### src/rtl/game_pkg.sv
// Shared definitions for the memory-sequence game controller: state codes,
// datapath command-strobe positions and the strobe decode.
package game_pkg;

  localparam int unsigned TICK_HZ = 1;
  localparam int unsigned STATE_W = 3;

  localparam logic [STATE_W-1:0] ST_INIT       = 3'd0;
  localparam logic [STATE_W-1:0] ST_SETUP      = 3'd1;
  localparam logic [STATE_W-1:0] ST_PLAY_FPGA  = 3'd2;
  localparam logic [STATE_W-1:0] ST_PLAY_USER  = 3'd3;
  localparam logic [STATE_W-1:0] ST_CHECK      = 3'd4;
  localparam logic [STATE_W-1:0] ST_NEXT_ROUND = 3'd5;
  localparam logic [STATE_W-1:0] ST_RESULT     = 3'd6;
  localparam logic [STATE_W-1:0] ST_RETRY      = 3'd7;

  typedef enum logic [STATE_W-1:0] {
    S_INIT       = ST_INIT,
    S_SETUP      = ST_SETUP,
    S_PLAY_FPGA  = ST_PLAY_FPGA,
    S_PLAY_USER  = ST_PLAY_USER,
    S_CHECK      = ST_CHECK,
    S_NEXT_ROUND = ST_NEXT_ROUND,
    S_RESULT     = ST_RESULT,
    S_RETRY      = ST_RETRY
  } state_t;

  localparam int unsigned CMD_R1  = 0;
  localparam int unsigned CMD_R2  = 1;
  localparam int unsigned CMD_E1  = 2;
  localparam int unsigned CMD_E2  = 3;
  localparam int unsigned CMD_E3  = 4;
  localparam int unsigned CMD_E4  = 5;
  localparam int unsigned CMD_SEL = 6;
  localparam int unsigned CMD_W   = 7;

  // Moore strobe decode: exactly the commands each phase issues to the datapath.
  function automatic logic [CMD_W-1:0] cmd_decode(input state_t s);
    logic [CMD_W-1:0] c;
    c = '0;
    case (s)
      S_INIT:       begin c[CMD_R1] = 1'b1; c[CMD_R2] = 1'b1; end
      S_SETUP:      c[CMD_E1]  = 1'b1;
      S_PLAY_FPGA:  c[CMD_E3]  = 1'b1;
      S_PLAY_USER:  c[CMD_E2]  = 1'b1;
      S_CHECK:      c[CMD_E4]  = 1'b1;
      S_NEXT_ROUND: c[CMD_R2]  = 1'b1;
      S_RETRY:      c[CMD_R2]  = 1'b1;
      S_RESULT:     c[CMD_SEL] = 1'b1;
      default:      c = '0;
    endcase
    return c;
  endfunction

endpackage

### src/rtl/game_turn_timer.sv
// Per-turn seconds counter: counts tick pulses while enabled, saturates at
// LIMIT and flags expiry.
module game_turn_timer #(
  parameter int unsigned LIMIT = 9,
  parameter int unsigned W     = $clog2(LIMIT + 1)
) (
  input  logic         clock,
  input  logic         reset,
  input  logic         clear,
  input  logic         enable,
  input  logic         tick,
  output logic [W-1:0] count,
  output logic         expired_c
);

  always_ff @(posedge clock or posedge reset) begin
    if (reset)
      count <= '0;
    else if (clear)
      count <= '0;
    else if (enable && tick && (count < W'(LIMIT)))
      count <= count + W'(1);
  end

  assign expired_c = (count == W'(LIMIT));

endmodule

### src/rtl/game_control_multi.sv
// Game controller FSM for the memory-sequence game with round counting,
// win detection, per-turn timeout and a retry budget.
module game_control_multi
  import game_pkg::*;
#(
  parameter int unsigned N_ROUNDS    = 16,
  parameter int unsigned TIME_LIMIT  = 9 * TICK_HZ,
  parameter int unsigned MAX_RETRIES = 0,
  parameter int unsigned ROUND_W     = $clog2(N_ROUNDS + 1),
  parameter int unsigned TIME_W      = $clog2(TIME_LIMIT + 1),
  parameter int unsigned RETRY_W     = (MAX_RETRIES == 0) ? 1 : $clog2(MAX_RETRIES + 1)
) (
  input  logic               clock,
  input  logic               reset,
  input  logic               enter,
  input  logic               end_fpga,
  input  logic               end_user,
  input  logic               match,
  input  logic               tick_1hz,
  output logic               r1,
  output logic               r2,
  output logic               e1,
  output logic               e2,
  output logic               e3,
  output logic               e4,
  output logic               sel,
  output logic [ROUND_W-1:0] round,
  output logic [TIME_W-1:0]  time_cnt,
  output logic [RETRY_W-1:0] retries_left,
  output logic               user_won,
  output logic [2:0]         state_o
);

  state_t             state_q, state_d;
  logic [ROUND_W-1:0] round_q, round_d;
  logic [RETRY_W-1:0] retries_q, retries_d;
  logic               won_q, won_d;
  logic               enter_q;
  logic               enter_rise_c;
  logic               timer_clear_c;
  logic               timer_en_c;
  logic               timeout_c;
  logic [CMD_W-1:0]   cmd_c;

  assign enter_rise_c  = enter & ~enter_q;
  assign timer_clear_c = (state_q == S_INIT) || ((state_q == S_PLAY_FPGA) && end_fpga);
  assign timer_en_c    = (state_q == S_PLAY_USER);

  game_turn_timer #(
    .LIMIT (TIME_LIMIT),
    .W     (TIME_W)
  ) u_timer (
    .clock     (clock),
    .reset     (reset),
    .clear     (timer_clear_c),
    .enable    (timer_en_c),
    .tick      (tick_1hz),
    .count     (time_cnt),
    .expired_c (timeout_c)
  );

  always_ff @(posedge clock or posedge reset) begin
    if (reset) begin
      state_q   <= S_INIT;
      round_q   <= '0;
      retries_q <= RETRY_W'(MAX_RETRIES);
      won_q     <= 1'b0;
      enter_q   <= 1'b0;
    end else begin
      state_q   <= state_d;
      round_q   <= round_d;
      retries_q <= retries_d;
      won_q     <= won_d;
      enter_q   <= enter;
    end
  end

  // Next-state and game-bookkeeping updates.
  always_comb begin
    state_d   = state_q;
    round_d   = round_q;
    retries_d = retries_q;
    won_d     = won_q;
    case (state_q)
      S_INIT: begin
        round_d   = '0;
        retries_d = RETRY_W'(MAX_RETRIES);
        won_d     = 1'b0;
        state_d   = S_SETUP;
      end
      S_SETUP:
        if (enter_rise_c) state_d = S_PLAY_FPGA;
      S_PLAY_FPGA:
        if (end_fpga) state_d = S_PLAY_USER;
      S_PLAY_USER: begin
        // Timeout takes priority over a simultaneous end_user.
        if (timeout_c) begin
          won_d   = 1'b0;
          state_d = S_RESULT;
        end else if (end_user) begin
          state_d = S_CHECK;
        end
      end
      S_CHECK: begin
        if (match) begin
          if (round_q < ROUND_W'(N_ROUNDS)) round_d = round_q + ROUND_W'(1);
          state_d = S_NEXT_ROUND;
        end else if (retries_q != '0) begin
          retries_d = retries_q - RETRY_W'(1);
          state_d   = S_RETRY;
        end else begin
          won_d   = 1'b0;
          state_d = S_RESULT;
        end
      end
      S_NEXT_ROUND: begin
        if (round_q == ROUND_W'(N_ROUNDS)) begin
          won_d   = 1'b1;
          state_d = S_RESULT;
        end else begin
          state_d = S_PLAY_FPGA;
        end
      end
      S_RETRY:
        state_d = S_PLAY_FPGA;
      S_RESULT:
        if (enter_rise_c) state_d = S_INIT;
      default:
        state_d = S_INIT;
    endcase
  end

  assign cmd_c = cmd_decode(state_q);
  assign r1    = cmd_c[CMD_R1];
  assign r2    = cmd_c[CMD_R2];
  assign e1    = cmd_c[CMD_E1];
  assign e2    = cmd_c[CMD_E2];
  assign e3    = cmd_c[CMD_E3];
  assign e4    = cmd_c[CMD_E4];
  assign sel   = cmd_c[CMD_SEL];

  assign round        = round_q;
  assign retries_left = retries_q;
  assign user_won     = won_q;
  assign state_o      = state_q;

endmodule

### config.mk
export PLATFORM = asap7
export DESIGN_NAME = game_control_multi
export DESIGN_NICKNAME = d
export VERILOG_FILES = /design/src/rtl/game_pkg.sv /design/src/rtl/game_turn_timer.sv /design/src/rtl/game_control_multi.sv
export SDC_FILE = /design/constraint.sdc
export NUM_CORES = 1
export LEC_CHECK = 0
export ABC_AREA = 1
export BUFFER_PORTS_ARGS = -buffer_cell BUFx2_ASAP7_75t_R
export CAP_MARGIN = 30
export CELL_PAD_IN_SITES_DETAIL_PLACEMENT = 0
export CELL_PAD_IN_SITES_GLOBAL_PLACEMENT = 1
export CORE_MARGIN = 1
export CORE_UTILIZATION = 42
export CORNER = BC
export DETAILED_ROUTE_END_ITERATION = 7
export MAX_ROUTING_LAYER = M5
export PLACE_DENSITY_LB_ADDON = 0.2
export SKIP_CTS_REPAIR_TIMING = 1
export SYNTH_ARGS = -nofsm -noshare
export SYNTH_HDL_FRONTEND = slang
export SYNTH_SLANG_ARGS = --single-unit
export TNS_END_PERCENT = 1
### constraint.sdc
# times in ps, capacitances in fF
create_clock -name clock -period 175 [get_ports clock]
set_input_delay 17.5 -clock clock [delete_from_list [all_inputs] [get_ports clock]]
set_output_delay 17.5 -clock clock [all_outputs]
set_load 0.5 [all_outputs]
==> flow_summary.toml, run 1 <==
[clock_tree]
cts_buffers = 3
worstSkewPairLatency_ps = 31
clk_pin_slew_worst_paths_ps = 18
cts_max_level = 1
root_buffer = "BUFx2"
clock-sinks = 14
cts_buffer_depth = 2
cts_tree = "done"

[cells_and_area]
final_cell_area_um2 = 21.4
postLayoutCoreUtil = 0.551
syn2layout_area_growth_pct = 26.9
antennaDiodeCount = 0
nFillCells = 251
fin_nets = 195
drive_gt1_frac = 0.360

[pwr]
internal-power_w = 0.000459
p_seq_frac = 0.195
clkPwrFrac = 0.068
comb_power_share = 0.737
power_density_mw_per_mm2 = 42200
leakagePower_nw = 11.8
p_sw_frac = 0.493
peakVddDrop_v = 0.00955
p_switching_w = 0.000445

[timing]
setup_viol = 0
fin_worst_skew_ps = 1.87
slew_viol_final = 0
relSlewSlack = 0.708
fmax_ghz = 5.82
fin_crit_sh = 0.981
whs_ps = 4.56
worst-slew-pin-transition_ps = 93.3
fin_crit_ps = 172
hold_viol_final = 0
worst_slack_ps = 3.24
rsz0062_at_grt = "yes"

[hold_path]
hold_class = "primary input to async pin"

[yosys]
yosys_register_bits = 14
syn_area_um2 = 16.9
synthArstFlopShare = 1.00
synth_area_per_cell_um2 = 0.123
synth_common_cells = "NAND2x1 (20), INVx1 (18), OAI21x1 (17)"
synthCells = 137
synthTopCellsByArea = "DFFASRHQNx1 (31%), OAI21x1 (12%), NAND2x1 (10%)"
yosys.cell_types.count = 24
yosys.area.top_type = "DFFASRHQNx1"
netlist.area_leader.share = 0.314
ys_seq_area_frac = 0.314
yosysWarningCount = 1
synth_most_common_cell = "NAND2x1"
ys.flop_type = "DFFASRHQNx1"

[worst_setup_path]
start_kind = "flip-flop"
r2r_slack_ps = 6
worstSetupStartpoint = "state_o[0]$_DFFE_PP0P_"
crit_arrival_ps = 154
r2r_cells = 7
r2r_end = "u_timer.count[2]$_DFFE_PP0P_"
required_ps = 158
end_kind = "output port"
worstPathMaxFanout = 5
critPathKind = "flip-flop to output port"
reg2reg_from = "state_o[2]$_DFFE_PP0P_"
crit_end = "r2"

[floorplan]
boundaryPins = 28
initial_core_util = 0.434
dieArea_um2 = 69.6
die_w_um = 8.34
core_um2 = 38.9
row_count = 23
die_h_um = 8.34

[flow_run]
drv_cap = 0

[global_routing]
grt_pass1_wl_um = 544
grtUsageTotal = 0.0808
grt_max_degree = 15
grt_overflow = 0
grt_pass1_vias = 1234

[detailed_routing]
drt_wl_total_um = 324
drt_iter0_markers = 22
dr_total_vias = 1243
drcViolationCount = 0
vias_per_cell = 5.36
drt_first_pass_iters = 2
wl_per_cell_um = 1.40
antenna_left = 0

[place]
io_buffers = 26
dpl_worst_slack_ps = 1.84
place_area_um2 = 20.7
dp_hpwl_um = 268
place_congestion = 0.542

[status]
status = "finished clean"
==> power by group through the flow <==
stage	sequential (W)	combinational, W	clock [W]
6_report	0.000176	0.000666	0.0000619
3_3_place_gp	0.000195	0.000617	0
4_1_cts	0.000192	0.000625	0.0000623
3_5_place_dp	0.000195	0.000624	0
5_1_grt	0.000178	0.000699	0.0000649
2_1_floorplan	0.000179	0.000537	0
==> metrics by stage <==
step | power [W] | TNS, ps | instances
6_report | 0.000904 | 0 | 232
3_5_place_dp | 0.000819 | 0 | 225
5_1_grt | 0.000942 | -2.22 | 232
4_1_cts | 0.000879 | -38.9 | 228
3_3_place_gp | 0.000812 | 0 | 225
2_1_floorplan | 0.000716 | 0 | 150
==> registers in the layout (all words and copies together) (netlist names) <==
| register | cells |
|---|---|
| round | 5 |
| user_won | 1 |
| u_timer.count | 4 |
| state_o | 3 |
| enter_q | 1 |
==> placed cells by master, fill, tap and decap left out, types with 4 or more instances in the layout <==
| cell type | n |
|---|---|
| INVx1 | 18 |
| NOR2x1 | 11 |
| BUFx2 | 30 |
| OA21x2 | 4 |
| BUFx3 | 9 |
| AND2x2 | 7 |
| NOR2x2 | 4 |
| AOI21x1 | 5 |
| TIEHIx1 | 14 |
| DFFASRHQNx1 | 14 |
| NAND2x1 | 20 |
| AO21x1 | 10 |
| OAI21x1 | 17 |
==> routing by layer <==
metal / routed length [um] / vias up / global-route usage
M7: 0 / - / -
M6: 0 / 0 / -
M5: 15 / 0 / 0.0241
M4: 16 / 16 / 0.0188
M3: 170 / 45 / 0.128
M2: 121 / 672 / 0.130
M1: - / 510 / -
==> cell families (layout without fill, tap and decap cells) <==
group                  Yosys count  in the layout  share of synthesized area
other                            2             15                    0.00518
AO/OA/AOI/OAI                   36             36                      0.228
flip-flops                      14             14                      0.314
AND/OR/NAND/NOR                 56             56                      0.340
buffers and inverters           29             65                      0.112
==> worst min-delay path by stage <==
stage	start	to	slack, ps
2_1_floorplan	enter	enter_q$_DFF_PP0_	8
3_3_place_gp	enter	enter_q$_DFF_PP0_	20
3_5_place_dp	enter	enter_q$_DFF_PP0_	20
4_1_cts	enter	enter_q$_DFF_PP0_	-16
5_1_grt	reset	u_timer.count[2]$_DFFE_PP0P_	6
6_report	reset	round[3]$_DFFE_PP0P_	5
==> layout make-up <==
class | instances | area, um^2 | share of cell area
Inverter | 23 | 1.12 | 0.0524
Timing Repair Buffer | 39 | 3.19 | 0.149
Tie cell | 15 | 0.656 | 0.0306
Clock buffer | 3 | 0.219 | 0.0102
Multi-Input combinational cell | 92 | 9.59 | 0.448
Tap cell | 46 | 1.34 | 0.0626
Sequential cell | 14 | 5.31 | 0.248
==> worst max-delay path: stages (launching register included) <==
cell	delay, ps
DFFASRHQNx1	48
BUFx3	22
NOR2x1	10
BUFx3	15
AO21x1	15
BUFx3	12
Power figures use the tool's default switching activity.
==> run 2, diff against run 1 <==
Settings changed: REMOVE_ABC_BUFFERS from default to 1.
==> flow_summary.toml, run 2 (synthesis results as in run 1) <==
[floorplan]
row_count = 23
die_w_um = 8.34
core_um2 = 38.9
dieArea_um2 = 69.6
die_h_um = 8.34
initial_core_util = 0.434
boundaryPins = 28

[clock_tree]
cts_buffers = 3
clk_pin_slew_worst_paths_ps = 19
worstSkewPairLatency_ps = 31
cts_buffer_depth = 2
clock-sinks = 14
root_buffer = "BUFx2"
cts_tree = "done"
cts_max_level = 1

[cells_and_area]
nFillCells = 227
layout_commonest_cell = "BUFx2"
largest_reg_flops = 5
layout_common_cells = "BUFx2 (28), BUFx3 (24), NAND2x1 (20), INVx1 (18), OAI21x1 (17)"
postLayoutCoreUtil = 0.591
fin_cells = 246
regArea_um2 = 5.31
syn2layout_area_growth_pct = 36.2
fin_nets = 209
multiInputGateArea_um2 = 9.83
antennaDiodeCount = 0
drive_gt1_frac = 0.420

[global_routing]
grtUsageTotal = 0.0827
grt_max_degree = 15
grt_pass1_vias = 1227
grt_overflow = 0
grt_pass1_wl_um = 550

[place]
place_congestion = 0.545
dpl_worst_slack_ps = 2.55
dp_hpwl_um = 269
io_buffers = 26
dp_cells = 229

[timing]
fin_crit_ps = 174
rsz0062_at_grt = "yes"
worst_slack_ps = 0.680
relSlewSlack = 0.710
worst-slew-pin-transition_ps = 92.7
fmax_ghz = 5.74
hold_viol_final = 0
slew_viol_final = 0
setup_viol = 0
fin_crit_sh = 0.996
fin_worst_skew_ps = 2.11

[detailed_routing]
drt_first_pass_iters = 2
drcViolationCount = 0
m3WireLength_um = 171
drt_wl_total_um = 336
route.m4.wl_um = 17
wl_per_cell_um = 1.37
antenna_left = 0
drt_iter0_markers = 9
dr_total_vias = 1258
vias_per_cell = 5.11
wl_m2_um = 133

[pwr]
p_switching_w = 0.000466
p_seq_frac = 0.181
power_density_mw_per_mm2 = 42900
clkPwrFrac = 0.063
internal-power_w = 0.000520
comb_power_share = 0.756
peakVddDrop_v = 0.0105
leakagePower_nw = 13.5
p_sw_frac = 0.473

[worst_setup_path]
worstPathMaxFanout = 6
required_ps = 158
reg2reg_from = "state_o[2]$_DFFE_PP0P_"
r2r_end = "u_timer.count[2]$_DFFE_PP0P_"
crit_arrival_ps = 157
start_kind = "flip-flop"
critPathKind = "flip-flop to output port"
r2r_slack_ps = 3
r2r_cells = 7
end_kind = "output port"

[status]
status = "finished clean"

[flow_run]
drv_cap = 0

[hold_path]
hold_class = "primary input to async pin"
## run 2: per-stage QoR
stage	total power, W	setup TNS, ps	hold slack [ps]	instance area [um^2]
detailed placement	0.000829	0	20.1	21.0
CTS	0.000892	-60.9	-15.6	21.3
global route	0.00103	-12.4	6.80	23.0
finish	0.000986	0	4.91	23.0
global placement	0.000825	0	19.9	21.0
floorplan	0.000661	-89.9	7.53	16.7
## run 2: how the worst max path moves through the flow
stage                                       from                      endpoint  cells past startpoint
after floorplan           state_o[2]$_DFFE_PP0P_          round[3]$_DFFE_PP0P_                      5
after global placement    state_o[2]$_DFFE_PP0P_  u_timer.count[2]$_DFFE_PP0P_                      6
after detailed placement  state_o[0]$_DFFE_PP0P_  u_timer.count[1]$_DFFE_PP0P_                      6
after CTS                 state_o[0]$_DFFE_PP0P_                            r2                      5
after global routing      state_o[0]$_DFFE_PP0P_                            e4                      5
final                     state_o[0]$_DFFE_PP0P_                            e4                      5
## run 2: worst max-delay path, stage by stage (launching register included)
cell	delay, ps
DFFASRHQNx1	52
BUFx6f	20
NAND2x2	9
BUFx6f	15
NOR2x2	12
BUFx3	15
## run 2: routing by layer
layer  global-route usage  vias up  share of wire
M1                      -      538              -
M2                  0.129      664           0.40
M3                  0.135       39           0.51
M4                 0.0188       17          0.051
M5                 0.0260        0          0.045
M6                      -        0              0
M7                      -        -              0
## run 2: power by group through the flow
stage | Clock, W | Combinational [W] | Sequential [W]
5_1_grt | 0.0000659 | 0.000780 | 0.000181
4_1_cts | 0.0000632 | 0.000630 | 0.000198
3_5_place_dp | 0 | 0.000628 | 0.000201
3_3_place_gp | 0 | 0.000624 | 0.000200
2_1_floorplan | 0 | 0.000432 | 0.000230
6_report | 0.0000619 | 0.000746 | 0.000178
## run 2: layout make-up
class / instances / share of cell area
Tap cell: 46 / 0.0583
Multi-Input combinational cell: 92 / 0.427
Inverter: 23 / 0.0495
Tie cell: 15 / 0.0285
Sequential cell: 14 / 0.231
Timing Repair Buffer: 53 / 0.196
Clock buffer: 3 / 0.00951
==> run 3, diff against run 2 <==
Settings changed: ABC_AREA 1 to default, CTS_BUF_LIST from default to BUFx2_ASAP7_75t_R.
==> flow_summary.toml, run 3 <==
[timing]
hold_viol_final = 0
fin_crit_sh = 1.04
slew_viol_final = 0
relSlewSlack = 0.729
rsz0062_at_grt = "yes"
worst-slew-pin-transition_ps = 86.6
fmax_ghz = 5.48
worst_slack_ps = -7.47
setup_viol = 9
fin_worst_skew_ps = 2.70
fin_crit_ps = 182

[flow_run]
drv_cap = 0

[worst_setup_path]
worstSetupStartpoint = "state_o[1]$_DFFE_PP0P_"
required_ps = 194
crit_chain = "BUFx3 -> NAND2x2 -> AO21x2 -> OR5x1 -> XNOR2x1 -> AND2x4"
r2r_slack_ps = -7
start_kind = "flip-flop"
cp_top_family = "flip-flops"
worstPathMaxFanout = 4
critPathKind = "flip-flop to flip-flop"
critPathMaxStageDelay_ps = 58
end_kind = "flip-flop"
crit_slowest_cell = "DFFASRHQNx1"
crit_cells = 6
crit_arrival_ps = 202
reg2reg_from = "state_o[1]$_DFFE_PP0P_"
crit_buf_inv = 1
r2r_cells = 6

[global_routing]
grt_overflow = 0
grt_max_degree = 15
grtUsageTotal = 0.0782
grt_pass1_wl_um = 459
grt_pass1_vias = 1093

[yosys]
yosys.cell_types.count = 32
ys_seq_area_frac = 0.390
synth_common_cells = "DFFASRHQNx1 (14), INVx1 (14), AO21x1 (10)"
synthTopCellsByArea = "DFFASRHQNx1 (39%), AO21x1 (6.4%), AND3x1 (4.5%)"
synth_area_per_cell_um2 = 0.132
netlist.area_leader.share = 0.390
yosysWarningCount = 1
ys.flop_type = "DFFASRHQNx1"
yosys_register_bits = 14
yosys.area.top_type = "DFFASRHQNx1"
syn_area_um2 = 13.6
synthArstFlopShare = 1.00
synthCells = 103

[clock_tree]
cts_max_level = 1
root_buffer = "BUFx2"
cts_buffer_depth = 2
cts_tree = "done"
clock-sinks = 14
cts_buffers = 3
worstSkewPairLatency_ps = 32
clk_pin_slew_worst_paths_ps = 21

[detailed_routing]
drt_iter0_markers = 17
vias_per_cell = 5.68
antenna_left = 0
wl_per_cell_um = 1.43
drcViolationCount = 0
drt_wl_total_um = 291
dr_total_vias = 1154
drt_first_pass_iters = 3

[floorplan]
core_um2 = 30.3
dieArea_um2 = 59.2
row_count = 20
die_w_um = 7.69
boundaryPins = 28
initial_core_util = 0.449
die_h_um = 7.69

[status]
failed_checks = "setup timing"
status = "finished with violations"

[place]
place_congestion = 0.555
dpl_worst_slack_ps = 1.25
io_buffers = 26
dp_hpwl_um = 233

[pwr]
leakagePower_nw = 10.7
power_density_mw_per_mm2 = 36300
peakVddDrop_v = 0.0136

[cells_and_area]
drive_gt1_frac = 0.479
syn2layout_area_growth_pct = 40.2
nFillCells = 187
layout_commonest_cell = "BUFx2"
layout_common_cells = "BUFx2 (29), BUFx3 (20), DFFASRHQNx1 (14), TIEHIx1 (14), INVx1 (13)"
fin_nets = 171
largest_reg_flops = 5
antennaDiodeCount = 0
postLayoutCoreUtil = 0.629

[hold_path]
hold_class = "primary input to async pin"
==> run 3: per-stage QoR <==
| stage | cell area, um^2 | setup TNS (ps) | std cells | hold WS, ps | power [W] |
|---|---|---|---|---|---|
| 6_report | 19.1 | -44.3 | 203 | 1.23 | 0.000693 |
| 5_1_grt | 19.1 | -81.4 | 203 | 1.76 | 0.000716 |
| 4_1_cts | 18.0 | -81.6 | 193 | -15.1 | 0.000619 |
| 3_5_place_dp | 17.7 | 0 | 189 | 21.8 | 0.000553 |
| 3_3_place_gp | 17.7 | 0 | 189 | 21.4 | 0.000552 |
| 2_1_floorplan | 13.5 | -97.0 | 111 | 7.53 | 0.000415 |
==> run 3: worst register-to-register path: stages (launching register included) <==
cell	delay [ps]
DFFASRHQNx1	58
BUFx3	23
NAND2x2	7
AO21x2	20
OR5x1	34
XNOR2x1	13
AND2x4	14
==> run 3: worst paths after layout <==
check,end
worst min-delay path,u_timer.count[0]$_DFFE_PP0P_
min in group clock,u_timer.count[3]$_DFFE_PP0P_
worst max register to register,round[4]$_DFFE_PP0P_
max in group asynchronous,round[4]$_DFFE_PP0P_
worst min register to register,u_timer.count[3]$_DFFE_PP0P_
worst max-delay path,round[4]$_DFFE_PP0P_
==> run 3: routing by layer <==
layer | track usage | wire length (um)
M7 | - | 0
M6 | - | 0
M5 | 0.0195 | 11
M4 | 0.0191 | 23
M3 | 0.126 | 147
M2 | 0.127 | 109
==> run 3: layout make-up <==
type	count	area [um^2]	share of cell area
inverters	19	1.01	0.0528
multi-input cells	63	6.72	0.352
repair buffers	48	3.94	0.206
flip-flops and latches	14	5.31	0.278
clock inverters	1	0.0583	0.00306
clock buffers	3	0.219	0.0115
well taps	40	1.17	0.0612
tie cells	15	0.656	0.0344
==> run 3: kinds of logic (layout without fill, tap and decap cells) <==
logic type | Yosys count | in the layout | share of synthesized area
AO/OA/AOI/OAI | 26 | 26 | 0.200
XOR/XNOR | 3 | 3 | 0.0364
buffers and inverters | 24 | 71 | 0.119
flip-flops | 14 | 14 | 0.390
other | 2 | 15 | 0.00643
AND/OR/NAND/NOR | 34 | 34 | 0.248
==> run 3: power breakdown <==
group | switching [W] | internal, W
logic | 0.000228 | 0.000265
registers | 0.0000197 | 0.000113
clock network | 0.0000419 | 0.0000251
